## src/rtl/isa.svh

```systemverilog
// isa.svh -- shared RISC-V ISA constants.
// Provides the default datapath width and the M-extension funct3 encodings
// used by the execute-stage units.
`ifndef ISA__SVH
`define ISA__SVH

`define ISA__XLEN          32
`define ISA__FUNCT3_WIDTH  3

`define ISA__FUNCT3_MUL    3'b000
`define ISA__FUNCT3_MULH   3'b001
`define ISA__FUNCT3_MULHSU 3'b010
`define ISA__FUNCT3_MULHU  3'b011
`define ISA__FUNCT3_DIV    3'b100
`define ISA__FUNCT3_DIVU   3'b101
`define ISA__FUNCT3_REM    3'b110
`define ISA__FUNCT3_REMU   3'b111

`endif

```

## src/rtl/muldiv_pkg.sv

```systemverilog
// muldiv_pkg -- types and op-class helpers shared by the muldiv unit.
// Contents: FSM state enum, funct3 op type, and predicates that classify an
// M-extension funct3 (divide class, remainder, high product half, operand
// signedness).
`include "isa.svh"

package muldiv_pkg;

    localparam int OpW = `ISA__FUNCT3_WIDTH;

    typedef logic [OpW-1:0] op_t;

    typedef enum logic [1:0] {
        S_IDLE = 2'd0,
        S_RUN  = 2'd1,
        S_FIX  = 2'd2,
        S_DONE = 2'd3
    } state_e;

    // DIV, DIVU, REM, REMU
    function automatic logic is_div(input op_t op);
        return (op == `ISA__FUNCT3_DIV)  || (op == `ISA__FUNCT3_DIVU) ||
               (op == `ISA__FUNCT3_REM)  || (op == `ISA__FUNCT3_REMU);
    endfunction

    // REM, REMU
    function automatic logic is_rem(input op_t op);
        return (op == `ISA__FUNCT3_REM) || (op == `ISA__FUNCT3_REMU);
    endfunction

    // MULH, MULHSU, MULHU return the upper half of the product
    function automatic logic is_high(input op_t op);
        return (op == `ISA__FUNCT3_MULH) || (op == `ISA__FUNCT3_MULHSU) ||
               (op == `ISA__FUNCT3_MULHU);
    endfunction

    function automatic logic a_signed(input op_t op);
        return (op == `ISA__FUNCT3_MULH) || (op == `ISA__FUNCT3_MULHSU) ||
               (op == `ISA__FUNCT3_DIV)  || (op == `ISA__FUNCT3_REM);
    endfunction

    function automatic logic b_signed(input op_t op);
        return (op == `ISA__FUNCT3_MULH) || (op == `ISA__FUNCT3_DIV) ||
               (op == `ISA__FUNCT3_REM);
    endfunction

endpackage

```

## src/rtl/muldiv_step.sv

```systemverilog
// muldiv_step -- one combinational iteration of the iterative datapath.
// Multiply (div_i=0): shift-add. {hi,lo} is the partial product with the
//   remaining multiplier bits in the low end of lo; opnd_i is the multiplicand.
// Divide (div_i=1): restoring shift-subtract. hi is the partial remainder,
//   lo shifts dividend bits out the top and quotient bits in at the bottom;
//   opnd_i is the divisor.
// Macro CORE__MULDIV_DIV_EN: when undefined only the multiply step is built.
// Ports:
//   div_i        select divide step
//   hi_i, lo_i   current accumulator halves
//   opnd_i       multiplicand or divisor magnitude
//   hi_o, lo_o   accumulator halves after one iteration
module muldiv_step #(
    parameter int Width = 32
) (
    input  logic             div_i,
    input  logic [Width-1:0] hi_i,
    input  logic [Width-1:0] lo_i,
    input  logic [Width-1:0] opnd_i,
    output logic [Width-1:0] hi_o,
    output logic [Width-1:0] lo_o
);

    logic [Width:0] sum;

`ifdef CORE__MULDIV_DIV_EN
    logic [Width:0] shifted;
    logic [Width:0] diff;
`else
    logic unused_div;
    assign unused_div = div_i;
`endif

    always_comb begin
        // The carry out of the add becomes the new top bit after the shift.
        sum  = {1'b0, hi_i} + (lo_i[0] ? {1'b0, opnd_i} : '0);
        hi_o = sum[Width:1];
        lo_o = {sum[0], lo_i[Width-1:1]};
`ifdef CORE__MULDIV_DIV_EN
        shifted = {hi_i, lo_i[Width-1]};
        diff    = shifted - {1'b0, opnd_i};
        if (div_i) begin
            // diff[Width] set means the trial subtraction went negative: restore.
            if (!diff[Width]) begin
                hi_o = diff[Width-1:0];
                lo_o = {lo_i[Width-2:0], 1'b1};
            end else begin
                hi_o = shifted[Width-1:0];
                lo_o = {lo_i[Width-2:0], 1'b0};
            end
        end
`endif
    end

endmodule

```

## src/rtl/muldiv.sv

```systemverilog
// muldiv -- iterative RISC-V M-extension multiply/divide unit, one bit/cycle.
// Macro CORE__MULDIV_DIV_EN: builds the divider and its fast path. Without it,
// DIV/DIVU/REM/REMU complete immediately with c=0 and illegal=1.
// Ports:
//   clk, rst_n            clock, async active-low reset
//   in_valid/in_ready     operand handshake (a, b, op)
//   flush                 synchronous kill of the in-flight/pending operation
//   out_valid/out_ready   result handshake (c, illegal)
//   dbg_state_o           current FSM state (muldiv_pkg::state_e encoding)
// Handshake: a transfer happens on a rising edge where valid && ready are both
// high. in_ready is high only in IDLE; out_valid stays high with c/illegal
// stable until the out_ready edge, and in_ready rises the cycle after.
`include "isa.svh"

module muldiv
    import muldiv_pkg::*;
#(
    parameter int Width = `ISA__XLEN
) (
    input  logic                          clk,
    input  logic                          rst_n,
    input  logic                          in_valid,
    output logic                          in_ready,
    input  logic [Width-1:0]              a,
    input  logic [Width-1:0]              b,
    input  logic [`ISA__FUNCT3_WIDTH-1:0] op,
    input  logic                          flush,
    output logic                          out_valid,
    input  logic                          out_ready,
    output logic [Width-1:0]              c,
    output logic                          illegal,
    output logic [1:0]                    dbg_state_o
);

    localparam int CntW = $clog2(Width);
    localparam logic [CntW-1:0] CntLast = CntW'(Width - 1);
`ifdef CORE__MULDIV_DIV_EN
    localparam logic [Width-1:0] MinVal = {1'b1, {(Width-1){1'b0}}};
`endif

    state_e           state_q, state_d;
    op_t              op_q, op_d;
    logic [CntW-1:0]  cnt_q, cnt_d;
    logic [Width-1:0] hi_q, hi_d;
    logic [Width-1:0] lo_q, lo_d;
    logic [Width-1:0] opnd_q, opnd_d;
    logic             neg_q, neg_d;
    logic [Width-1:0] c_q, c_d;
    logic             out_valid_q, out_valid_d;
    logic             illegal_q, illegal_d;

    // Accept-side operand conditioning
    logic             a_neg, b_neg, res_neg;
    logic [Width-1:0] a_mag, b_mag;

    logic [Width-1:0]   step_hi, step_lo;
    logic [2*Width-1:0] prod_full;
    logic [Width-1:0]   fix_res;
`ifdef CORE__MULDIV_DIV_EN
    logic [Width-1:0]   div_sel;
    logic               div_zero, div_ovf;
`endif

    assign in_ready    = (state_q == S_IDLE);
    assign out_valid   = out_valid_q;
    assign c           = c_q;
    assign illegal     = illegal_q;
    assign dbg_state_o = state_q;

    always_comb begin
        a_neg   = a_signed(op) & a[Width-1];
        b_neg   = b_signed(op) & b[Width-1];
        a_mag   = a_neg ? -a : a;
        b_mag   = b_neg ? -b : b;
        // Remainder follows the dividend's sign; product/quotient the xor.
        res_neg = is_rem(op) ? a_neg : (a_neg ^ b_neg);
`ifdef CORE__MULDIV_DIV_EN
        div_zero = (b == '0);
        div_ovf  = a_signed(op) && (a == MinVal) && (b == '1);
`endif
    end

    muldiv_step #(.Width(Width)) u_step (
        .div_i  (is_div(op_q)),
        .hi_i   (hi_q),
        .lo_i   (lo_q),
        .opnd_i (opnd_q),
        .hi_o   (step_hi),
        .lo_o   (step_lo)
    );

    // Sign fix-up. A signed high product needs the full 2*Width negation so
    // the borrow from the low half reaches the upper half.
    always_comb begin
        prod_full = {hi_q, lo_q};
        if (neg_q) begin
            prod_full = -prod_full;
        end
        fix_res = is_high(op_q) ? prod_full[2*Width-1:Width] : prod_full[Width-1:0];
`ifdef CORE__MULDIV_DIV_EN
        div_sel = is_rem(op_q) ? hi_q : lo_q;
        if (is_div(op_q)) begin
            fix_res = neg_q ? -div_sel : div_sel;
        end
`endif
    end

    always_comb begin
        state_d     = state_q;
        op_d        = op_q;
        cnt_d       = cnt_q;
        hi_d        = hi_q;
        lo_d        = lo_q;
        opnd_d      = opnd_q;
        neg_d       = neg_q;
        c_d         = c_q;
        out_valid_d = out_valid_q;
        illegal_d   = illegal_q;

        case (state_q)
            S_IDLE: begin
                if (in_valid) begin
                    op_d  = op;
                    cnt_d = '0;
                    neg_d = res_neg;
                    hi_d  = '0;
                    if (is_div(op)) begin
`ifdef CORE__MULDIV_DIV_EN
                        lo_d   = a_mag;
                        opnd_d = b_mag;
                        if (div_zero) begin
                            state_d     = S_DONE;
                            out_valid_d = 1'b1;
                            illegal_d   = 1'b0;
                            c_d         = is_rem(op) ? a : '1;
                        end else if (div_ovf) begin
                            state_d     = S_DONE;
                            out_valid_d = 1'b1;
                            illegal_d   = 1'b0;
                            c_d         = is_rem(op) ? '0 : a;
                        end else begin
                            state_d = S_RUN;
                        end
`else
                        state_d     = S_DONE;
                        out_valid_d = 1'b1;
                        illegal_d   = 1'b1;
                        c_d         = '0;
`endif
                    end else begin
                        lo_d    = b_mag;
                        opnd_d  = a_mag;
                        state_d = S_RUN;
                    end
                end
            end
            S_RUN: begin
                hi_d = step_hi;
                lo_d = step_lo;
                if (cnt_q == CntLast) begin
                    state_d = S_FIX;
                end else begin
                    cnt_d = cnt_q + 1'b1;
                end
            end
            S_FIX: begin
                c_d         = fix_res;
                illegal_d   = 1'b0;
                out_valid_d = 1'b1;
                state_d     = S_DONE;
            end
            S_DONE: begin
                if (out_ready) begin
                    out_valid_d = 1'b0;
                    state_d     = S_IDLE;
                end
            end
            default: state_d = S_IDLE;
        endcase

        // Flush wins over every transition, including an accept in IDLE;
        // the last delivered result stays on c.
        if (flush) begin
            state_d     = S_IDLE;
            out_valid_d = 1'b0;
            c_d         = c_q;
            illegal_d   = illegal_q;
        end
    end

    always_ff @(posedge clk or negedge rst_n) begin
        if (!rst_n) begin
            state_q     <= S_IDLE;
            op_q        <= '0;
            cnt_q       <= '0;
            hi_q        <= '0;
            lo_q        <= '0;
            opnd_q      <= '0;
            neg_q       <= 1'b0;
            c_q         <= '0;
            out_valid_q <= 1'b0;
            illegal_q   <= 1'b0;
        end else begin
            state_q     <= state_d;
            op_q        <= op_d;
            cnt_q       <= cnt_d;
            hi_q        <= hi_d;
            lo_q        <= lo_d;
            opnd_q      <= opnd_d;
            neg_q       <= neg_d;
            c_q         <= c_d;
            out_valid_q <= out_valid_d;
            illegal_q   <= illegal_d;
        end
    end

endmodule
```

## config.mk

```make
export PLATFORM = ihp-sg13g2
export DESIGN_NAME = muldiv
export DESIGN_NICKNAME = d
export VERILOG_FILES = /design/src/rtl/muldiv_pkg.sv /design/src/rtl/muldiv_step.sv /design/src/rtl/muldiv.sv
export VERILOG_INCLUDE_DIRS = /design/src /design/src/rtl
export SDC_FILE = /design/constraint.sdc
export NUM_CORES = 1
export LEC_CHECK = 0
export BUFFER_PORTS_ARGS = -buffer_cell sg13g2_buf_4
export CAP_MARGIN = 20
export CORE_MARGIN = 22
export CORE_UTILIZATION = 56
export CTS_CLUSTER_DIAMETER = 100
export DETAILED_ROUTE_END_ITERATION = 10
export GPL_TIMING_DRIVEN = 1
export PLACE_DENSITY = 0.78
export SETUP_SLACK_MARGIN = 0.05
export SLEW_MARGIN = 20
export SYNTH_ARGS = -nofsm -noshare
export SYNTH_HDL_FRONTEND = slang
export SYNTH_HIERARCHICAL = 1
export SYNTH_SLANG_ARGS = --single-unit
export TNS_END_PERCENT = 50
```

## constraint.sdc

```tcl
create_clock -name clk -period 2.1 [get_ports clk]
set_clock_uncertainty 0.05 [all_clocks]
set_input_delay 0 -clock clk [delete_from_list [all_inputs] [get_ports clk]]
set_output_delay 0 -clock clk [all_outputs]
set_load 0.02 [all_outputs]
```

## ihp-sg13g2_excerpts/config.mk

```make
# Excerpt of ihp-sg13g2/config.mk
# The design's config.mk overrides what is set with ?=.
export DONT_USE_CELLS += \
sg13g2_lgcp_1 \
sg13g2_sighold \
sg13g2_slgcp_1 \
sg13g2_dfrbp_2
export CORE_MARGIN ?= 17.5
export PLACE_DENSITY ?= 0.65
export MIN_ROUTING_LAYER    ?= Metal2
export MAX_ROUTING_LAYER    ?= Metal5
```

## ihp-sg13g2_excerpts/tech.lef

```lef
# Excerpt of ihp-sg13g2/lef/sg13g2_tech.lef
LAYER Metal2
  TYPE ROUTING ;
  DIRECTION VERTICAL ;
  PITCH 0.48 ;
  WIDTH 0.20 ;
END Metal2
LAYER Metal3
  TYPE ROUTING ;
  DIRECTION HORIZONTAL ;
  PITCH 0.42 ;
  WIDTH 0.20 ;
END Metal3
LAYER Metal4
  TYPE ROUTING ;
  DIRECTION VERTICAL ;
  PITCH 0.48 ;
  WIDTH 0.20 ;
END Metal4
LAYER Metal5
  TYPE ROUTING ;
  DIRECTION HORIZONTAL ;
  PITCH 0.42 ;
  WIDTH 0.20 ;
END Metal5
# Excerpt of ihp-sg13g2/lef/sg13g2_stdcell.lef
SITE CoreSite
  CLASS CORE ;
  SIZE 0.48 BY 3.78 ;
END CoreSite
```

## ihp-sg13g2_excerpts/setRC.tcl

```tcl
# Excerpt of ihp-sg13g2/setRC.tcl
# kohm/um and pF/um, for estimates until the routed wires are extracted.
set_layer_rc -layer Metal2 -resistance 2.53519E-03 -capacitance 1.69121E-04
set_layer_rc -layer Metal3 -resistance 1.54329E-03 -capacitance 1.82832E-04
set_layer_rc -layer Metal4 -resistance 6.31424E-04 -capacitance 1.66454E-04
set_layer_rc -layer Metal5 -resistance 6.84051E-04 -capacitance 8.57431E-05
set_wire_rc -signal -resistance 2.07259E-03 -capacitance 1.73072E-04
set_wire_rc -clock -resistance 2.48603E-03 -capacitance 1.44812E-04
```

## ihp-sg13g2_excerpts/cells.lib

```liberty
/* An excerpt, not the whole library; the values are those that the flow read. Cells: for some kinds
   of gate, the type with the most total area after synthesis of run 1. It also covers part of the
   worst setup path after layout of run 1. Delay tables are given for some arcs of that path, cut to
   the rows and columns near its slews and loads. Where several tables fit an arc's edges, the
   slowest sets its delay; tables that set no delay on this path are left out. Other cells,
   attributes and tables are omitted. */
/* ihp-sg13g2/lib/sg13g2_stdcell_typ_1p20V_25C.lib */
library (sg13g2_stdcell_typ_1p20V_25C) {
  delay_model : table_lookup;
  capacitive_load_unit (1,pf);
  leakage_power_unit : "1pW";
  time_unit : "1ns";
  voltage_unit : "1V";
  input_threshold_pct_fall : 50;
  input_threshold_pct_rise : 50;
  nom_temperature : 25;
  nom_voltage : 1.2;
  output_threshold_pct_fall : 50;
  output_threshold_pct_rise : 50;
  slew_lower_threshold_pct_fall : 20;
  slew_lower_threshold_pct_rise : 20;
  slew_upper_threshold_pct_fall : 80;
  slew_upper_threshold_pct_rise : 80;
  operating_conditions (sg13g2_stdcell_typ_1p20V_25C) {
    process : 1;
    temperature : 25;
    voltage : 1.2;
  }
  lu_table_template (TIMING_DELAY_7x7ds1) {
    variable_1 : input_net_transition;
    variable_2 : total_output_net_capacitance;
  }
  cell (sg13g2_a221oi_1) {
    area : 14.5152;
    pin (Y) {
      direction : "output";
      function : "!((A1*A2)+(B1*B2)+C1)";
      timing () {
        related_pin : "B1";
        timing_sense : negative_unate;
        timing_type : combinational;
        when : "(A1 * !A2 * B2 * !C1)";
        cell_fall (TIMING_DELAY_7x7ds1) {
          index_1 ("0.174, 0.3294");
          index_2 ("0.001, 0.0234, 0.039");
          values ( \
            "0.0973099, 0.22022, 0.288454", \
            "0.125271, 0.279726, 0.35872" \
          );
        }
      }
    }
    pin (A1) {
      direction : "input";
      capacitance : 0.00296655;
    }
    pin (A2) {
      direction : "input";
      capacitance : 0.00300247;
    }
    pin (B1) {
      direction : "input";
      capacitance : 0.00292453;
    }
    pin (B2) {
      direction : "input";
      capacitance : 0.00302059;
    }
    pin (C1) {
      direction : "input";
      capacitance : 0.0028559;
    }
  }
  cell (sg13g2_buf_1) {
    area : 7.2576;
    cell_leakage_power : 110.317;
    pin (X) {
      direction : "output";
      function : "A";
    }
    pin (A) {
      direction : "input";
      capacitance : 0.00226339;
    }
  }
  cell (sg13g2_dfrbpq_1) {
    area : 48.9888;
    cell_leakage_power : 510.516;
    pin (Q) {
      direction : "output";
      function : "IQ";
    }
    pin (CLK) {
      direction : "input";
      capacitance : 0.00276968;
    }
    pin (D) {
      direction : "input";
      capacitance : 0.00141962;
    }
    pin (RESET_B) {
      direction : "input";
      capacitance : 0.00508666;
    }
    ff (IQ,IQN) {
      clear : "RESET_B'";
      clocked_on : "CLK";
      next_state : "D";
    }
  }
  cell (sg13g2_inv_1) {
    area : 5.4432;
    pin (Y) {
      direction : "output";
      function : "!(A)";
      timing () {
        related_pin : "A";
        timing_sense : negative_unate;
        timing_type : combinational;
        cell_fall (TIMING_DELAY_7x7ds1) {
          index_1 ("0.0186, 0.0966, 0.174");
          index_2 ("0.001, 0.0234, 0.039");
          values ( \
            "0.0198838, 0.0721482, 0.106608", \
            "0.0396842, 0.11785, 0.155482", \
            "0.0504068, 0.151895, 0.196172" \
          );
        }
      }
    }
    pin (A) {
      direction : "input";
      capacitance : 0.00286745;
    }
  }
  cell (sg13g2_nand2_2) {
    area : 10.8864;
    pin (Y) {
      direction : "output";
      function : "!(A*B)";
      timing () {
        related_pin : "B";
        timing_sense : negative_unate;
        timing_type : combinational;
        cell_rise (TIMING_DELAY_7x7ds1) {
          index_1 ("0.0186, 0.0966");
          index_2 ("0.001, 0.0468");
          values ( \
            "0.0246127, 0.0903247", \
            "0.0487727, 0.133504" \
          );
        }
      }
    }
    pin (A) {
      direction : "input";
      capacitance : 0.00559162;
    }
    pin (B) {
      direction : "input";
      capacitance : 0.00571313;
    }
  }
  cell (sg13g2_o21ai_1) {
    area : 9.072;
    cell_leakage_power : 126.64;
    pin (Y) {
      direction : "output";
      function : "!((A1+A2)*B1)";
      timing () {
        related_pin : "A1";
        timing_sense : negative_unate;
        timing_type : combinational;
        cell_fall (TIMING_DELAY_7x7ds1) {
          index_1 ("0.0186, 0.0966");
          index_2 ("0.001, 0.0234");
          values ( \
            "0.0463427, 0.141384", \
            "0.0732122, 0.176555" \
          );
        }
      }
    }
    pin (A1) {
      direction : "input";
      capacitance : 0.00337155;
    }
    pin (A2) {
      direction : "input";
      capacitance : 0.0033406;
    }
    pin (B1) {
      direction : "input";
      capacitance : 0.00320963;
    }
  }
  cell (sg13g2_xnor2_1) {
    area : 14.5152;
    cell_leakage_power : 194.767;
    pin (Y) {
      direction : "output";
      function : "!(A^B)";
    }
    pin (A) {
      direction : "input";
      capacitance : 0.00562179;
    }
    pin (B) {
      direction : "input";
      capacitance : 0.00508831;
    }
  }
}
```

**Word-level counts from Yosys, hierarchy flattened**

Index checks and enable logic that the tools add are counted.

- Bits in registers: 141
- Bits in latches: 0
- Bits in writable memories: 0
- ROM bits: 0
- Bits of input ports: 72
- Output and inout bits: 37
- Word-level logic and storage cells: 93
- Memories kept: 0

- $add $sub $neg: 5
- $mul: 0
- Divide/modulo/power cells: 0
- $lt $le $gt $ge: 0
- Equal/unequal tests: 21
- Shifts and indexed selects: 0
- Multiplexer cells: 29
- Bitwise gates (word level): 5
- Reduce and logical (&&, ||, !) cells: 23

Operators by type and width:

| cell | number |
|---|---|
| two-way mux 32 bit | 9 |
| case mux 32 bit (2 select lines) | 3 |
| two-way mux 64 bit | 1 |
| negator 32 bit | 2 |
| negator 64 bit | 1 |
| adder 32 x 33 -> 33 bit | 1 |
| == test 3 bit (second input constant) | 4 |
| AND reduction 3 bit | 4 |
| logical OR 1 bit | 11 |
| two-way mux 2 bit | 5 |
| two-way mux 5 bit | 2 |
| case mux 5 bit (2 select lines) | 1 |
| == test 3 x 2 -> 1 bit (second input constant) | 3 |
| case mux 2 bit (4 select lines) | 1 |
| AND reduction 4 bit | 2 |
| == test 3 x 1 -> 1 bit (second input constant) | 2 |
| != test 2 bit (second input constant) | 3 |
| != test 3 bit (second input constant) | 2 |
| adder 5 x 1 -> 5 bit (second input constant) | 1 |
| == test 5 bit (second input constant) | 1 |
| two-way mux 1 bit | 5 |
| == test 2 bit (second input constant) | 2 |
| AND reduction 2 bit | 2 |
| nonzero test 2 bit | 2 |
| other kinds (11) | 13 |

**Depth between registers and ports, before layout**

Gate-level depths: netlist of run 1.

- Word-level depth: 8
- Gate-level depth with buffers: 15
- Gate-level depth less buffers: 13

**Modules after synthesis**

The synthesis of run 1 kept the hierarchy.

Modules (own cells, without submodules):

| module | instances | cells each | area each (um2) | sequential area each (um2) |
|---|---|---|---|---|
| muldiv | 1 | 1109 | 16336.0 | 6907.4 |
| muldiv_step | 1 | 533 | 5028.6 | 0.0 |

**Least setup slack after synthesis of run 1**

No wires, ideal clock.

- Path kind: flip-flop to flip-flop
- Start point: register hi_q[2]
- End point: register hi_q[30]
- Setup time: 0.116 ns
- Arrival time: 1.848 ns
- Data required time: 1.934 ns
- Slack: 0.085 ns
- Cell stages (with the launch flop): 14
- Buffers on the path: 0
- Clock period less this slack: 2.015 ns
- Cell sequence: dfrbpq_1 > nand2_2 > a221oi_1 > a221oi_1 > nor4_1 > o21ai_1 > a21o_1 > a21o_1 > o21ai_1 > nor3_1 > a221oi_1 > xnor2_1 > a22oi_1 > inv_1

- Cells in the longest elaborated chain, start to end: 2

Ends and longest elaborated chain:

| item | line | RTL |
|---|---|---|
| start: declaration | muldiv.sv:44 | `logic [Width-1:0] hi_q, hi_d;` |
| start signal: assignment | muldiv.sv:207 | `hi_q <= hi_d;` |
| adder 32 x 33 -> 33 bit | muldiv_step.sv:36 | `sum = {1'b0, hi_i} + (lo_i[0] ? {1'b0, opnd_i} : '0);` |
| net step_hi[30] | muldiv.sv:56 | `logic [Width-1:0] step_hi, step_lo;` |
| case mux 32 bit (2 select lines) | muldiv.sv:120 | `case (state_q)` |

The timed path passes the listed nets, and every way through them passes these cells.
A chain may end at the register's enable or synchronous reset.

**Final worst setup path of run 1**

- Start point: register hi_q[2]
- End point: register hi_q[14]

The elaborated chain is that of the path after synthesis.

**The excerpt's cells in the synthesized netlist of run 1**

Cells by type:

| cell type | number | area of all instances (um2) |
|---|---|---|
| dfrbpq_1 | 141 | 6907.4 |
| o21ai_1 | 198 | 1796.3 |
| xnor2_1 | 102 | 1480.6 |
| buf_1 | 160 | 1161.2 |
| inv_1 | 81 | 440.9 |
| a221oi_1 | 22 | 319.3 |
| nand2_2 | 2 | 21.8 |
| types not in the excerpt (28) | 936 | 9237.1 |
| total | 1642 | 21364.5 |

**Worst setup path after layout of run 1, arc by arc**

Extracted parasitics: loads include the wires, and delays are computed at the effective capacitance, not at the whole load.

- Path kind: flip-flop to flip-flop
- Launch clock arrival: 0.3670 ns

Arcs:

| cell type | pins | edges | input wire delay (ns) | input transition (ns) | load capacitance (pF) | cell delay (ns) | output arrival (ns) |
|---|---|---|---|---|---|---|---|
| dfrbpq_2 | CLK -> Q | rise -> fall | 0.0000 | 0.0246 | 0.0171 | 0.1914 | 0.5584 |
| buf_2 | A -> X | fall -> fall | 0.0003 | 0.0390 | 0.0067 | 0.0782 | 0.6370 |
| nor2_2 | A -> Y | fall -> rise | 0.0001 | 0.0241 | 0.0080 | 0.0619 | 0.6990 |
| a221oi_1 | C1 -> Y | rise -> fall | 0.0001 | 0.0507 | 0.0104 | 0.0607 | 0.7598 |
| a221oi_1 | B2 -> Y | fall -> rise | 0.0002 | 0.1033 | 0.0034 | 0.1599 | 0.9199 |
| buf_2 | A -> X | rise -> rise | 0.0000 | 0.1163 | 0.0197 | 0.1286 | 1.0485 |
| o21ai_1 | A1 -> Y | rise -> fall | 0.0007 | 0.0527 | 0.0094 | 0.0950 | 1.1442 |
| a221oi_1 | B2 -> Y | fall -> rise | 0.0001 | 0.0738 | 0.0059 | 0.1719 | 1.3162 |
| buf_2 | A -> X | rise -> rise | 0.0000 | 0.1415 | 0.0136 | 0.1274 | 1.4436 |
| buf_2 | A -> X | rise -> rise | 0.0002 | 0.0426 | 0.0105 | 0.0822 | 1.5259 |
| nor4_2 | B -> Y | rise -> fall | 0.0002 | 0.0332 | 0.0072 | 0.0422 | 1.5683 |
| nor4_2 | B -> Y | fall -> rise | 0.0001 | 0.0770 | 0.0196 | 0.2372 | 1.8056 |
| a221oi_1 | B1 -> Y | rise -> fall | 0.0002 | 0.2178 | 0.0077 | 0.1445 | 1.9504 |
| buf_1 | A -> X | fall -> fall | 0.0001 | 0.1138 | 0.0085 | 0.1089 | 2.0594 |
| nand2_2 | B -> Y | fall -> rise | 0.0001 | 0.0376 | 0.0105 | 0.0450 | 2.1046 |
| a21oi_2 | B1 -> Y | rise -> fall | 0.0002 | 0.0443 | 0.0053 | 0.0323 | 2.1370 |
| or4_1 | A -> X | fall -> fall | 0.0001 | 0.0517 | 0.0069 | 0.2201 | 2.3572 |
| a22oi_1 | A1 -> Y | fall -> rise | 0.0001 | 0.0525 | 0.0086 | 0.1119 | 2.4692 |
| inv_1 | A -> Y | rise -> fall | 0.0001 | 0.1194 | 0.0031 | 0.0507 | 2.5200 |

- Arrival time: 2.5200 ns
- Data required time: 2.3028 ns
- Slack: -0.2172 ns

==> qor.csv, run 1 <==
stage;metric;value;unit
floorplanning;dieArea;0.05728;mm^2
min_path;hold_path_depth;3;
min_path;hold_path_start;flush;
critical_path;worst-r2r-setup-slack;-0.22;ns
place;dp_hpwl;40.02;mm
synth;synth.area.mux_share;1.699;%
synth;syn_avg_cell_area;13.01;um^2
synth;synth.area.top_cells;sg13g2_dfrbpq_1, sg13g2_o21ai_1, sg13g2_xnor2_1, sg13g2_buf_1, sg13g2_nand2_1;
critical_path;data_required_time_of_the_critical_path;2.30;ns
route;routed_wl;55.68;mm
floorplanning;die_h;239.3;um
sta;finalSetupViolCount;8;
route;via_per_inst;6.801;
floorplanning;n_tap_cell;0;
finish;antenna-diode-count;0;
grt;grt_first_pass_wirelength;86.82;mm
cts;cts_tree;done;
min_path;hold-path-endpoint;dbg_state_o[1]$_DFFE_PN0P_;
cts;clock_tree.buffer_depth;3;
synth;synth_fp_nets;1714;
place;globalplace.congestion;0.5461;
cts;htree_levels;5;
outcome;failing_checks;fanout limit, setup timing;
grt;grt_max_degree;17;
critical_path;timing.rr.end;hi_q[14]$_DFFE_PN0P_;
cts;clock_sink_count;141;
synth;synth.cell_area;0.02137;mm^2
grt;grt.overflow.total;0;
finish;final_cell_area;0.02727;mm^2
floorplanning;core_footprint;0.03757;mm^2
cts;clk_pin_slew;0.03;ns
sta;worst_slack;-0.2172;ns
route;metal4_wire_length;4.672;mm
floorplanning;initial_core_util;56.88;%
synth;synth-seq-cells;141;
route;metal2Wirelength;27.65;mm
route;route.detailed.drc;0;
route;dr_total_vias;13850;
synth;yosys_most_used_dff;sg13g2_dfrbpq_1;
sta;max_slew.worst_pin.slew;0.5559;ns
cts;tritoncts.num_buffers;49;
critical_path;end_kind;flip-flop;
synth;synth_area_leader_cell;sg13g2_dfrbpq_1;
critical_path;reg2reg_from;hi_q[2]$_DFFE_PN0P_;
floorplanning;top_level_ports;109;
synth;synth_compound_gate_area_share;20.63;%
sta;finalSetupTns;-0.5301;ns
place;numPortBuffers;108;
cts;clock-root-buffer;sg13g2_buf_8;
sta;fin_crit_sh;110.3;%
floorplanning;die_x;239.3;um
floorplanning;rows;51;
route;routedWlPerCell;27.33;um
synth;ys_top_cells_by_count;sg13g2_o21ai_1, sg13g2_buf_1, sg13g2_nand2_1;
route;drt.antenna.violating_nets;0;
synth;synth_top_area_share;32.33;%
finish;finish.utilization;72.58;%
route;drt_pre_antenna_iters;5;
sta;rsz0062_at_grt;true;
finish;layout-drive-gt1-share;11.29;%
finish;layout.nets;2098;
sta;finalMaxSlewViolations;0;
place;preCtsSetupSlack;-0.1541;ns
critical_path;top_fanout_value_on_the_critical_path;5;
synth;synth.distinct_cells;35;
grt;track_usage;12.63;%
sta;hold-worst-slack;0.1084;ns
synth;cell_count_after_synthesis;1642;
synth;synthSimpleGateAreaFrac;26.00;%
place;post_dp_cell_area;0.02343;mm^2
power_and_ir_drop;power.density_cell_area;596.9;mW/mm^2
min_path;worstHoldPathType;in -> reg;
critical_path;startpoint_type;flip-flop;
sta;fmax;431.6;MHz
route;metal3RoutedLength;23.29;mm
synth;synth-warning-count;4;
route;first_iter_violations;1116;
critical_path;timing.reg2reg.worst_path_depth;18;
critical_path;crit_type;reg -> reg;
sta;final-hold-violation-count;0;
critical_path;cp.arrival;2.52;ns
power_and_ir_drop;ir_worst_vdd;25470;uV
finish;syn_to_final_growth;27.60;%
grt;antenna_violations_before_repair;0;
power_and_ir_drop;power_leakage;855.9;nW
synth;yosysMostFrequentCell;sg13g2_o21ai_1;
outcome;status;complete, but fails checks;
finish;n_fill_cell;1720;
cts;worstSkewPairLatency;0.37;ns
synth;synth.yosys.seq_area_share;32.33;%
sta;drv_fanout;1;
grt;vias_in_the_first_global_route;12890;
synth;main_combinational_cell_family_by_area_after_synthesis;simple AND/OR/NAND/NOR gates;
synth;post_synth_xor_area_fraction;10.46;%
sta;timing.max_slew.rel_slack;77.83;%
sta;timing.final.crit_period;2.317;ns
job;maxCapViolations;0;
critical path: stages (launching register included):
cell and delay [ns]:
sg13g2_dfrbpq_2 0.19, sg13g2_buf_2 0.08, sg13g2_nor2_2 0.06, sg13g2_a221oi_1 0.06, sg13g2_a221oi_1 0.16, sg13g2_buf_2 0.13, sg13g2_o21ai_1 0.09, sg13g2_a221oi_1 0.17
sg13g2_buf_2 0.13, sg13g2_buf_2 0.08, sg13g2_nor4_2 0.04, sg13g2_nor4_2 0.24, sg13g2_a221oi_1 0.14, sg13g2_buf_1 0.11, sg13g2_nand2_2 0.05, sg13g2_a21oi_2 0.03
sg13g2_or4_1 0.22, sg13g2_a22oi_1 0.11, sg13g2_inv_1 0.05
how the worst max path moves through the flow:
stage | startpoint | slack (ns) | endpoint
finish | hi_q[2]$_DFFE_PN0P_ | -0.22 | hi_q[14]$_DFFE_PN0P_
detailed placement | opnd_q[2]$_DFFE_PN0P_ | -0.15 | hi_q[14]$_DFFE_PN0P_
CTS | hi_q[1]$_DFFE_PN0P_ | -0.08 | hi_q[2]$_DFFE_PN0P_
floorplan | hi_q[2]$_DFFE_PN0P_ | 0.09 | hi_q[30]$_DFFE_PN0P_
global placement | opnd_q[2]$_DFFE_PN0P_ | -0.04 | hi_q[30]$_DFFE_PN0P_
global route | hi_q[2]$_DFFE_PN0P_ | -0.41 | hi_q[14]$_DFFE_PN0P_
logic make-up after synthesis:
group           count (synthesis)
flops                         141
buf+inv                       267
xor+xnor                      154
simple gates                  618
compound gates                442
mux                            20
cell usage in the layout, fill, tap and decap left out, types with 3 or more instances in the layout:
| master | n |
|---|---|
| sg13g2_nor2_2 | 3 |
| sg13g2_a21oi_1 | 89 |
| sg13g2_and3_1 | 6 |
| sg13g2_a21oi_2 | 7 |
| sg13g2_nand2_1 | 154 |
| sg13g2_nand2_2 | 7 |
| sg13g2_o21ai_1 | 198 |
| sg13g2_buf_4 | 112 |
| sg13g2_nor4_2 | 11 |
| sg13g2_a22oi_1 | 97 |
| sg13g2_or3_1 | 10 |
| sg13g2_dfrbpq_2 | 5 |
| sg13g2_inv_1 | 94 |
| sg13g2_a21o_1 | 29 |
| sg13g2_buf_1 | 276 |
| sg13g2_buf_16 | 16 |
| sg13g2_or2_1 | 23 |
| sg13g2_nor2_1 | 110 |
| sg13g2_xor2_1 | 52 |
| sg13g2_mux2_1 | 20 |
| sg13g2_dlygate4sd3_1 | 102 |
| sg13g2_xnor2_1 | 102 |
| sg13g2_buf_8 | 38 |
| sg13g2_nor3_1 | 50 |
| sg13g2_buf_2 | 23 |
| sg13g2_nand2b_1 | 27 |
| sg13g2_nor4_1 | 28 |
| sg13g2_a221oi_1 | 22 |
| sg13g2_nand3_1 | 52 |
| sg13g2_and4_1 | 6 |
| sg13g2_and2_1 | 27 |
| sg13g2_nor3_2 | 5 |
| sg13g2_or4_1 | 8 |
| sg13g2_nand3b_1 | 19 |
| sg13g2_nand4_1 | 42 |
| sg13g2_nor2b_1 | 28 |
| sg13g2_dfrbpq_1 | 136 |
final cells by class:
cell class | count | area (um^2) | share of cell area (%)
timing repair buffer | 518 | 5621 | 20.61
sequential | 141 | 6916 | 25.37
clock buffer | 49 | 1504 | 5.516
clock inverter | 13 | 70.76 | 0.2595
inverter | 82 | 451.8 | 1.657
multi-input combinational | 1234 | 12700 | 46.59
per-layer routing:
metal,vias up,part of all wire [%],GRT usage (%)
Metal1,6584,-,-
Metal2,6412,50,32.84
Metal3,836,42,18.67
Metal4,22,8.4,0.6381
Metal5,-,0.12,0
flip-flops by register name (all words and copies together) (netlist names):
register,cells
lo_q,32
c,32
hi_q,32
dbg_state_o,2
op_q,3
neg_q,1
cnt_q,5
opnd_q,32
illegal,1
out_valid,1
power breakdown:
| part | total (mW) | internal, mW | switching [mW] |
|---|---|---|---|
| registers | 6.18 | 5.23 | 0.956 |
| clock network | 3.31 | 2.28 | 1.03 |
| logic | 6.78 | 2.92 | 3.86 |
| total | 16.3 | 10.4 | 5.85 |
metrics by stage:
stage	instances	total power [mW]
finish	2037	16.28
CTS	2038	15.94
detailed placement	1820	12.20
global placement	1820	12.01
global route	2037	17.12
floorplan	1642	10.32
timing repair:
action | 4_1_cts | 5_1_grt
setup buffers | 55 | 23
resized for setup | 17 | 25
hold buffers | 102 | 0
endpoints found under the setup margin | 15 | 44
pin swaps | 27 | 40
endpoints found under the hold margin | 75 | 0
Power figures use the tool's default switching activity.
==> run 2: changes to the inputs <==
- PLACE_DENSITY: 0.78 -> 0.86
==> run 2 against run 1 <==
The run still ends with fanout limit, setup timing unresolved. Total power shrank 1.3%. Final cell count shrank 2.0%. Die area is the same. Combinational power shrank 3.5%. Sequential cell count is the same. First-iteration DRC count grew 11%. Largest cell class unchanged. Largest power group unchanged. Highest routed layer unchanged.
==> qor.csv, run 2 (synthesized netlist as in run 1, its figures left out) <==
stage;metric;value;unit;change
power_and_ir_drop;power.density_cell_area;598.9;mW/mm^2;was 596.9 mW/mm^2
critical_path;timing.rr.end;hi_q[16]$_DFFE_PN0P_;;was hi_q[14]$_DFFE_PN0P_
critical_path;worst-r2r-setup-slack;-0.16;ns;was -0.22 ns
sta;fin_crit_sh;107.4;%;was 110.3%
sta;finalSetupViolCount;11;;was 8
sta;rsz0062_at_grt;true;;unchanged
route;route.detailed.drc;0;;unchanged
route;via_per_inst;6.993;;was 6.801
route;routed_wl;56.43;mm;was 55.68 mm
power_and_ir_drop;power.clock.fraction;20.7;%;was 20.3%
sta;timing.max_slew.rel_slack;74.90;%;was 77.83%
critical_path;max_stage_delay;0.23;ns;was 0.24 ns
grt;grt_first_pass_wirelength;87.42;mm;was 86.82 mm
job;maxCapViolations;0;;unchanged
route;drt.antenna.violating_nets;0;;unchanged
cts;tritoncts.num_buffers;49;;unchanged
critical_path;critPathSlowestCell;sg13g2_nor4_2;;unchanged
floorplanning;core_footprint;0.03757;mm^2;unchanged
finish;final_cell_area;0.02683;mm^2;was 0.02727 mm^2
power_and_ir_drop;intPower;10.24;mW;was 10.42 mW
floorplanning;die_h;239.3;um;unchanged
min_path;hold_path_depth;3;;unchanged
grt;track_usage;12.67;%;was 12.63%
place;preCtsSetupSlack;-0.1045;ns;was -0.1541 ns
cts;worstSkewPairLatency;0.38;ns;was 0.37 ns
power_and_ir_drop;p_switching;5.829;mW;was 5.854 mW
floorplanning;top_level_ports;109;;unchanged
route;routedWlPerCell;28.27;um;was 27.33 um
finish;most_common_library_cell_in_the_layout_ignoring_fill_and_taps;sg13g2_buf_1;;unchanged
min_path;hold-path-endpoint;opnd_q[0]$_DFFE_PN0P_;;was dbg_state_o[1]$_DFFE_PN0P_
route;dr_total_vias;13960;;was 13850
cts;cts_tree;done;;unchanged
place;globalplace.congestion;0.5448;;was 0.5461
route;first_iter_violations;1237;;was 1116
critical_path;reg2reg_from;hi_q[2]$_DFFE_PN0P_;;unchanged
critical_path;crit_type;reg -> reg;;unchanged
cts;clock_sink_count;141;;unchanged
sta;worst_slack;-0.1557;ns;was -0.2172 ns
finish;syn_to_final_growth;25.58;%;was 27.60%
place;dp_hpwl;40.08;mm;was 40.02 mm
grt;antenna_violations_before_repair;0;;unchanged
sta;timing.final.crit_period;2.256;ns;was 2.317 ns
critical_path;top_fanout_value_on_the_critical_path;4;;was 5
critical_path;timing.reg2reg.worst_path_depth;17;;was 18
grt;grt_max_degree;17;;unchanged
critical_path;end_kind;flip-flop;;unchanged
floorplanning;initial_core_util;56.88;%;unchanged
sta;max_slew.worst_pin.slew;0.6293;ns;was 0.5559 ns
power_and_ir_drop;power.total;16.07;mW;was 16.28 mW
cts;htree_levels;5;;unchanged
sta;final-hold-violation-count;0;;unchanged
finish;layout-drive-gt1-share;10.77;%;was 11.29%
route;drt_pre_antenna_iters;5;;unchanged
floorplanning;die_x;239.3;um;unchanged
power_and_ir_drop;power.share.sequential;38.7;%;was 38.0%
outcome;failing_checks;fanout limit, setup timing;;unchanged
critical_path;data_required_time_of_the_critical_path;2.30;ns;about the same
place;post_dp_cell_area;0.02330;mm^2;was 0.02343 mm^2
cts;clk_pin_slew;0.03;ns;about the same
critical_path;cp.arrival;2.46;ns;was 2.52 ns
floorplanning;rows;51;;unchanged
grt;grt.overflow.total;0;;unchanged
floorplanning;dieArea;0.05728;mm^2;unchanged
outcome;status;complete, but fails checks;;unchanged
power_and_ir_drop;power.combinational.fraction;40.7;%;was 41.7%
cts;clock-root-buffer;sg13g2_buf_8;;unchanged
power_and_ir_drop;ir_worst_vdd;17720;uV;was 25470 uV
grt;vias_in_the_first_global_route;13000;;was 12890
critical_path;cp_cell_sequence;nor2_1, a221oi_1, a221oi_1, buf_2, buf_1, o21ai_1, a221oi_1, buf_2, nor3_2, nor4_2, buf_2, or3_1, a22oi_1, o21ai_1, nand4_1, a22oi_1, inv_1;;was buf_2, nor2_2, a221oi_1, a221oi_1, buf_2, o21ai_1, a221oi_1, buf_2, buf_2, nor4_2, nor4_2, a221oi_1, buf_1, nand2_2, a21oi_2, or4_1, a22oi_1, inv_1
sta;finalMaxSlewViolations;0;;unchanged
place;numPortBuffers;108;;unchanged
power_and_ir_drop;power.switching_fraction;36.27;%;was 35.97%
sta;drv_fanout;1;;unchanged
floorplanning;n_tap_cell;0;;unchanged
finish;antenna-diode-count;0;;unchanged
power_and_ir_drop;power_leakage;900.7;nW;was 855.9 nW
finish;layout.nets;2057;;was 2098
critical_path;startpoint_type;flip-flop;;unchanged
cts;clock_tree.buffer_depth;3;;unchanged
sta;fmax;443.3;MHz;was 431.6 MHz
finish;layout_common_cells;sg13g2_buf_1, sg13g2_o21ai_1, sg13g2_nand2_1, sg13g2_dfrbpq_1, sg13g2_nor2_1;;was sg13g2_buf_1, sg13g2_o21ai_1, sg13g2_nand2_1, sg13g2_dfrbpq_1, sg13g2_buf_4
min_path;hold_path_start;a[0];;was flush
min_path;worstHoldPathType;in -> reg;;unchanged
## run 2: changes by cell type in the layout (fill, tap and decap cells not counted), sizes merged
cell and change:
buf -41
## run 2: repair_timing
| item | CTS | global route |
|---|---|---|
| hold buffers | 102 | 0 |
| endpoints found under the setup margin | 16 | 25 |
| setup buffers | 8 | 13 |
| pin swaps | 39 | 32 |
| hold endpoints to repair | 93 | 0 |
| gates resized for setup | 19 | 14 |
## run 2: power by group through the flow
stage,Sequential [mW],Combinational [mW],Clock (mW)
after CTS,6.17,6.24,3.30
final,6.21,6.54,3.32
after global placement,6.15,5.73,0
after global routing,6.34,7.09,3.44
after floorplan,5.87,4.44,0
after detailed placement,6.19,5.95,0
## run 2: layout make-up
| class | instances | area (um^2) |
|---|---|---|
| Fill cell | 1623 | 10740 |
| Clock inverter | 13 | 70.76 |
| Multi-Input combinational cell | 1234 | 12680 |
| Timing Repair Buffer | 477 | 5211 |
| Inverter | 82 | 451.8 |
| Sequential cell | 141 | 6916 |
| Clock buffer | 49 | 1504 |
## run 2: per-layer routing
| layer | GRT usage [%] | routed length [um] | vias to the layer above |
|---|---|---|---|
| Metal4 | 1.732 | 6988 | 31 |
| Metal3 | 18.46 | 22850 | 1085 |
| Metal2 | 32.18 | 26430 | 6350 |
| Metal5 | 0.03003 | 159 | - |
| Metal1 | - | - | 6493 |
## run 2: worst max path at each step
| stage | from | to | slack, ns | cells after the start |
|---|---|---|---|---|
| after floorplan | hi_q[2]$_DFFE_PN0P_ | hi_q[30]$_DFFE_PN0P_ | 0.09 | 13 |
| final | hi_q[2]$_DFFE_PN0P_ | hi_q[16]$_DFFE_PN0P_ | -0.16 | 17 |
| after detailed placement | opnd_q[1]$_DFFE_PN0P_ | hi_q[16]$_DFFE_PN0P_ | -0.10 | 15 |
| after global routing | hi_q[2]$_DFFE_PN0P_ | hi_q[30]$_DFFE_PN0P_ | -0.27 | 16 |
| after CTS | hi_q[1]$_DFFE_PN0P_ | hi_q[31]$_DFFE_PN0P_ | -0.11 | 15 |
| after global placement | opnd_q[2]$_DFFE_PN0P_ | hi_q[30]$_DFFE_PN0P_ | 0.01 | 14 |
## run 2: worst max-delay path, delay by kind of cell, from the launching register on
family	cells	cell delay, ns
AO/OA/AOI/OAI	7	0.76
buffers and inverters	5	0.52
flip-flops	1	0.20
AND/OR/NAND/NOR	5	0.60
## run 2: metrics by stage
stage               TNS, ns  util, %  instances  hold slack (ns)
global route         -2.477    71.42       1996           0.1261
finish              -0.7507    71.42       1996           0.1662
global placement          0    62.01       1811          0.09463
CTS                 -0.5792    71.03       1983           0.1214
floorplan                 0        -       1642         0.005755
detailed placement  -0.3069    62.01       1811           0.1007
==> run 3: changes to the inputs <==
- CORE_ASPECT_RATIO: default -> 2
- RECOVER_POWER: default -> 50
==> run 3 against run 2 <==
The flow still finishes with violations (fanout limit, setup timing). Maximum frequency is 0.25% lower. Sequential power hardly changed. Cell area is 0.43% higher. Clock power hardly changed. Utilization is 0.45 points higher. Global-route usage is 0.90 points higher. Total power is 0.31% higher. Combinational power is 2% higher. Sequential cell count stayed put.
==> qor.csv, run 3 (synthesized netlist as in run 1, its figures left out) <==
stage;metric;value;unit;change
place;globalplace.congestion;0.5483;;was 0.5448
critical_path;crit_family;compound AO/OA/AOI/OAI gates;;unchanged
critical_path;max_stage_delay;0.20;ns;was 0.23 ns
critical_path;cp_num_cells;16;;was 17
finish;most_common_library_cell_in_the_layout_ignoring_fill_and_taps;sg13g2_buf_1;;unchanged
floorplanning;dieArea;0.05833;mm^2;was 0.05728 mm^2
route;dr_total_vias;14620;;was 13960
cts;clock-root-buffer;sg13g2_buf_8;;unchanged
sta;timing.max_slew.rel_slack;76.67;%;was 74.90%
cts;tritoncts.num_buffers;49;;unchanged
floorplanning;die_x;182.1;um;was 239.3 um
finish;layout_common_cells;sg13g2_buf_1, sg13g2_o21ai_1, sg13g2_nand2_1, sg13g2_dfrbpq_1, sg13g2_nor2_1;;unchanged
place;dp_hpwl;43.32;mm;was 40.08 mm
sta;rsz0062_at_grt;true;;unchanged
cts;clk_pin_slew;0.03;ns;about the same
min_path;hold_path_depth;5;;was 3
sta;finalMaxSlewViolations;0;;unchanged
critical_path;crit_type;reg -> reg;;unchanged
outcome;status;complete, but fails checks;;unchanged
sta;final-hold-violation-count;0;;unchanged
route;metal4_wire_length;11.46;mm;was 6.988 mm
critical_path;cp_cell_sequence;nand2_2, a221oi_1, a221oi_1, buf_2, o21ai_1, a221oi_1, buf_2, nor4_2, nor4_2, buf_1, or3_1, a22oi_1, or3_1, nand4_1, a22oi_1, inv_1;;was nor2_1, a221oi_1, a221oi_1, buf_2, buf_1, o21ai_1, a221oi_1, buf_2, nor3_2, nor4_2, buf_2, or3_1, a22oi_1, o21ai_1, nand4_1, a22oi_1, inv_1
critical_path;critical_path.most_common_cell;sg13g2_a221oi_1;;
critical_path;cp.arrival;2.48;ns;was 2.46 ns
route;drt_pre_antenna_iters;5;;unchanged
grt;grt.overflow.total;0;;unchanged
floorplanning;core_footprint;0.03749;mm^2;was 0.03757 mm^2
critical_path;worstPathBufferInverterCount;4;;was 5
floorplanning;rows;72;;was 51
place;numPortBuffers;108;;unchanged
grt;grt_first_pass_wirelength;91.04;mm;was 87.42 mm
sta;drv_fanout;1;;unchanged
route;via_per_inst;7.217;;was 6.993
route;drt.antenna.violating_nets;0;;unchanged
route;metal3RoutedLength;19.61;mm;was 22.85 mm
grt;grt_max_degree;17;;unchanged
floorplanning;die_h;320.3;um;was 239.3 um
floorplanning;initial_core_util;56.99;%;was 56.88%
critical_path;end_kind;flip-flop;;unchanged
job;maxCapViolations;0;;unchanged
critical_path;top_fanout_value_on_the_critical_path;4;;unchanged
route;route.detailed.drc;0;;unchanged
outcome;failing_checks;fanout limit, setup timing;;unchanged
finish;layout.nets;2087;;was 2057
cts;cts_tree;done;;unchanged
floorplanning;top_level_ports;109;;unchanged
finish;layout-drive-gt1-share;9.329;%;was 10.77%
route;first_iter_violations;1762;;was 1237
route;routedWlPerCell;29.88;um;was 28.27 um
cts;clock_tree.buffer_depth;3;;unchanged
power_and_ir_drop;ir_worst_vdd;9589;uV;was 17720 uV
power_and_ir_drop;power_leakage;883.2;nW;was 900.7 nW
power_and_ir_drop;power.density_cell_area;598.2;mW/mm^2;was 598.9 mW/mm^2
grt;vias_in_the_first_global_route;13030;;was 13000
sta;worst_slack;-0.1615;ns;was -0.1557 ns
critical_path;timing.reg2reg.worst_path_depth;16;;was 17
cts;clock_sink_count;141;;unchanged
sta;finalSetupTns;-0.7550;ns;was -0.7507 ns
sta;fin_crit_sh;107.7;%;was 107.4%
grt;antenna_violations_before_repair;0;;unchanged
sta;hold-worst-slack;0.07250;ns;was 0.1662 ns
route;metal2Wirelength;29.29;mm;was 26.43 mm
grt;track_usage;13.58;%;was 12.67%
sta;fmax;442.2;MHz;was 443.3 MHz
sta;max_slew.worst_pin.slew;0.5851;ns;was 0.6293 ns
route;top_layer_used;Metal5;;unchanged
critical_path;critPathSlowestCell;sg13g2_dfrbpq_2;;was sg13g2_nor4_2
cts;worstSkewPairLatency;0.38;ns;about the same
floorplanning;n_tap_cell;0;;unchanged
route;routed_wl;60.54;mm;was 56.43 mm
min_path;worstHoldPathType;in -> reg;;unchanged
sta;finalSetupViolCount;6;;was 11
finish;antenna-diode-count;0;;unchanged
critical_path;startpoint_type;flip-flop;;unchanged
finish;syn_to_final_growth;26.11;%;was 25.58%
critical_path;data_required_time_of_the_critical_path;2.31;ns;was 2.30 ns
cts;htree_levels;5;;unchanged
sta;timing.final.crit_period;2.261;ns;was 2.256 ns
-- run 3: changes by cell type in the layout (fill, tap and decap cells not counted), sizes merged --
cell,change
buf,+26
dlygate4sd3,+4
-- run 3: worst paths after layout --
kind / startpoint / endpoint / slack, ns
max: hi_q[2]$_DFFE_PN0P_ / hi_q[16]$_DFFE_PN0P_ / -0.16
min: b[31] / lo_q[9]$_DFFE_PN0P_ / 0.07
max reg2reg: hi_q[2]$_DFFE_PN0P_ / hi_q[16]$_DFFE_PN0P_ / -0.16
min reg2reg: opnd_q[28]$_DFFE_PN0P_ / opnd_q[28]$_DFFE_PN0P_ / 0.23
max in group asynchronous: rst_n / c[2]$_DFFE_PN0P_ / 0.88
min in group asynchronous: rst_n / hi_q[11]$_DFFE_PN0P_ / 0.34
-- run 3: final cells by class --
cell class	instances	area (um^2)
clock buffers	49	1504
clock inverters	13	70.76
fillers	1608	10550
inverters	82	453.6
multi-input cells	1234	12720
flip-flops and latches	141	6916
repair buffers	507	5280
-- run 3: metrics by stage --
| stage | instance area, um^2 | setup slack (ns) | instances | util (%) | power (mW) |
|---|---|---|---|---|---|
| floorplan | 21370 | 0.08541 | 1642 | - | 10.32 |
| global placement | 23520 | -0.009666 | 1835 | 62.73 | 12.03 |
| detailed placement | 23520 | -0.2011 | 1835 | 62.73 | 12.28 |
| CTS | 27010 | -0.1038 | 2017 | 72.04 | 15.88 |
| global route | 26950 | -0.3295 | 2026 | 71.87 | 16.87 |
| finish | 26950 | -0.1615 | 2026 | 71.87 | 16.12 |
-- run 3: worst min-delay path, cell delays in order --
cell,delay (ns)
sg13g2_buf_4,0.09
sg13g2_nand2_1,0.13
sg13g2_nor2_1,0.09
sg13g2_xnor2_1,0.09
sg13g2_o21ai_1,0.06
-- run 3: per-layer routing --
metal | GRT usage (%) | up-vias
Metal5 | 0.06018 | -
Metal4 | 4.248 | 26
Metal3 | 15.10 | 1386
Metal2 | 38.21 | 6646
Metal1 | - | 6563
-- run 3: power by group --
| part | switching [mW] | internal (mW) | total [mW] |
|---|---|---|---|
| clock network | 1.03 | 2.28 | 3.31 |
| registers | 0.951 | 5.23 | 6.18 |
| logic | 3.96 | 2.67 | 6.64 |
| total | 5.94 | 10.2 | 16.1 |
-- run 3: repair_timing --
item | 4_1_cts | 5_1_grt
endpoints found under the hold margin | 91 | 0
pin swaps | 35 | 41
resized for setup | 18 | 24
setup buffers | 14 | 13
hold buffers | 106 | 0
cloned | 0 | 0
setup endpoints to repair | 19 | 62
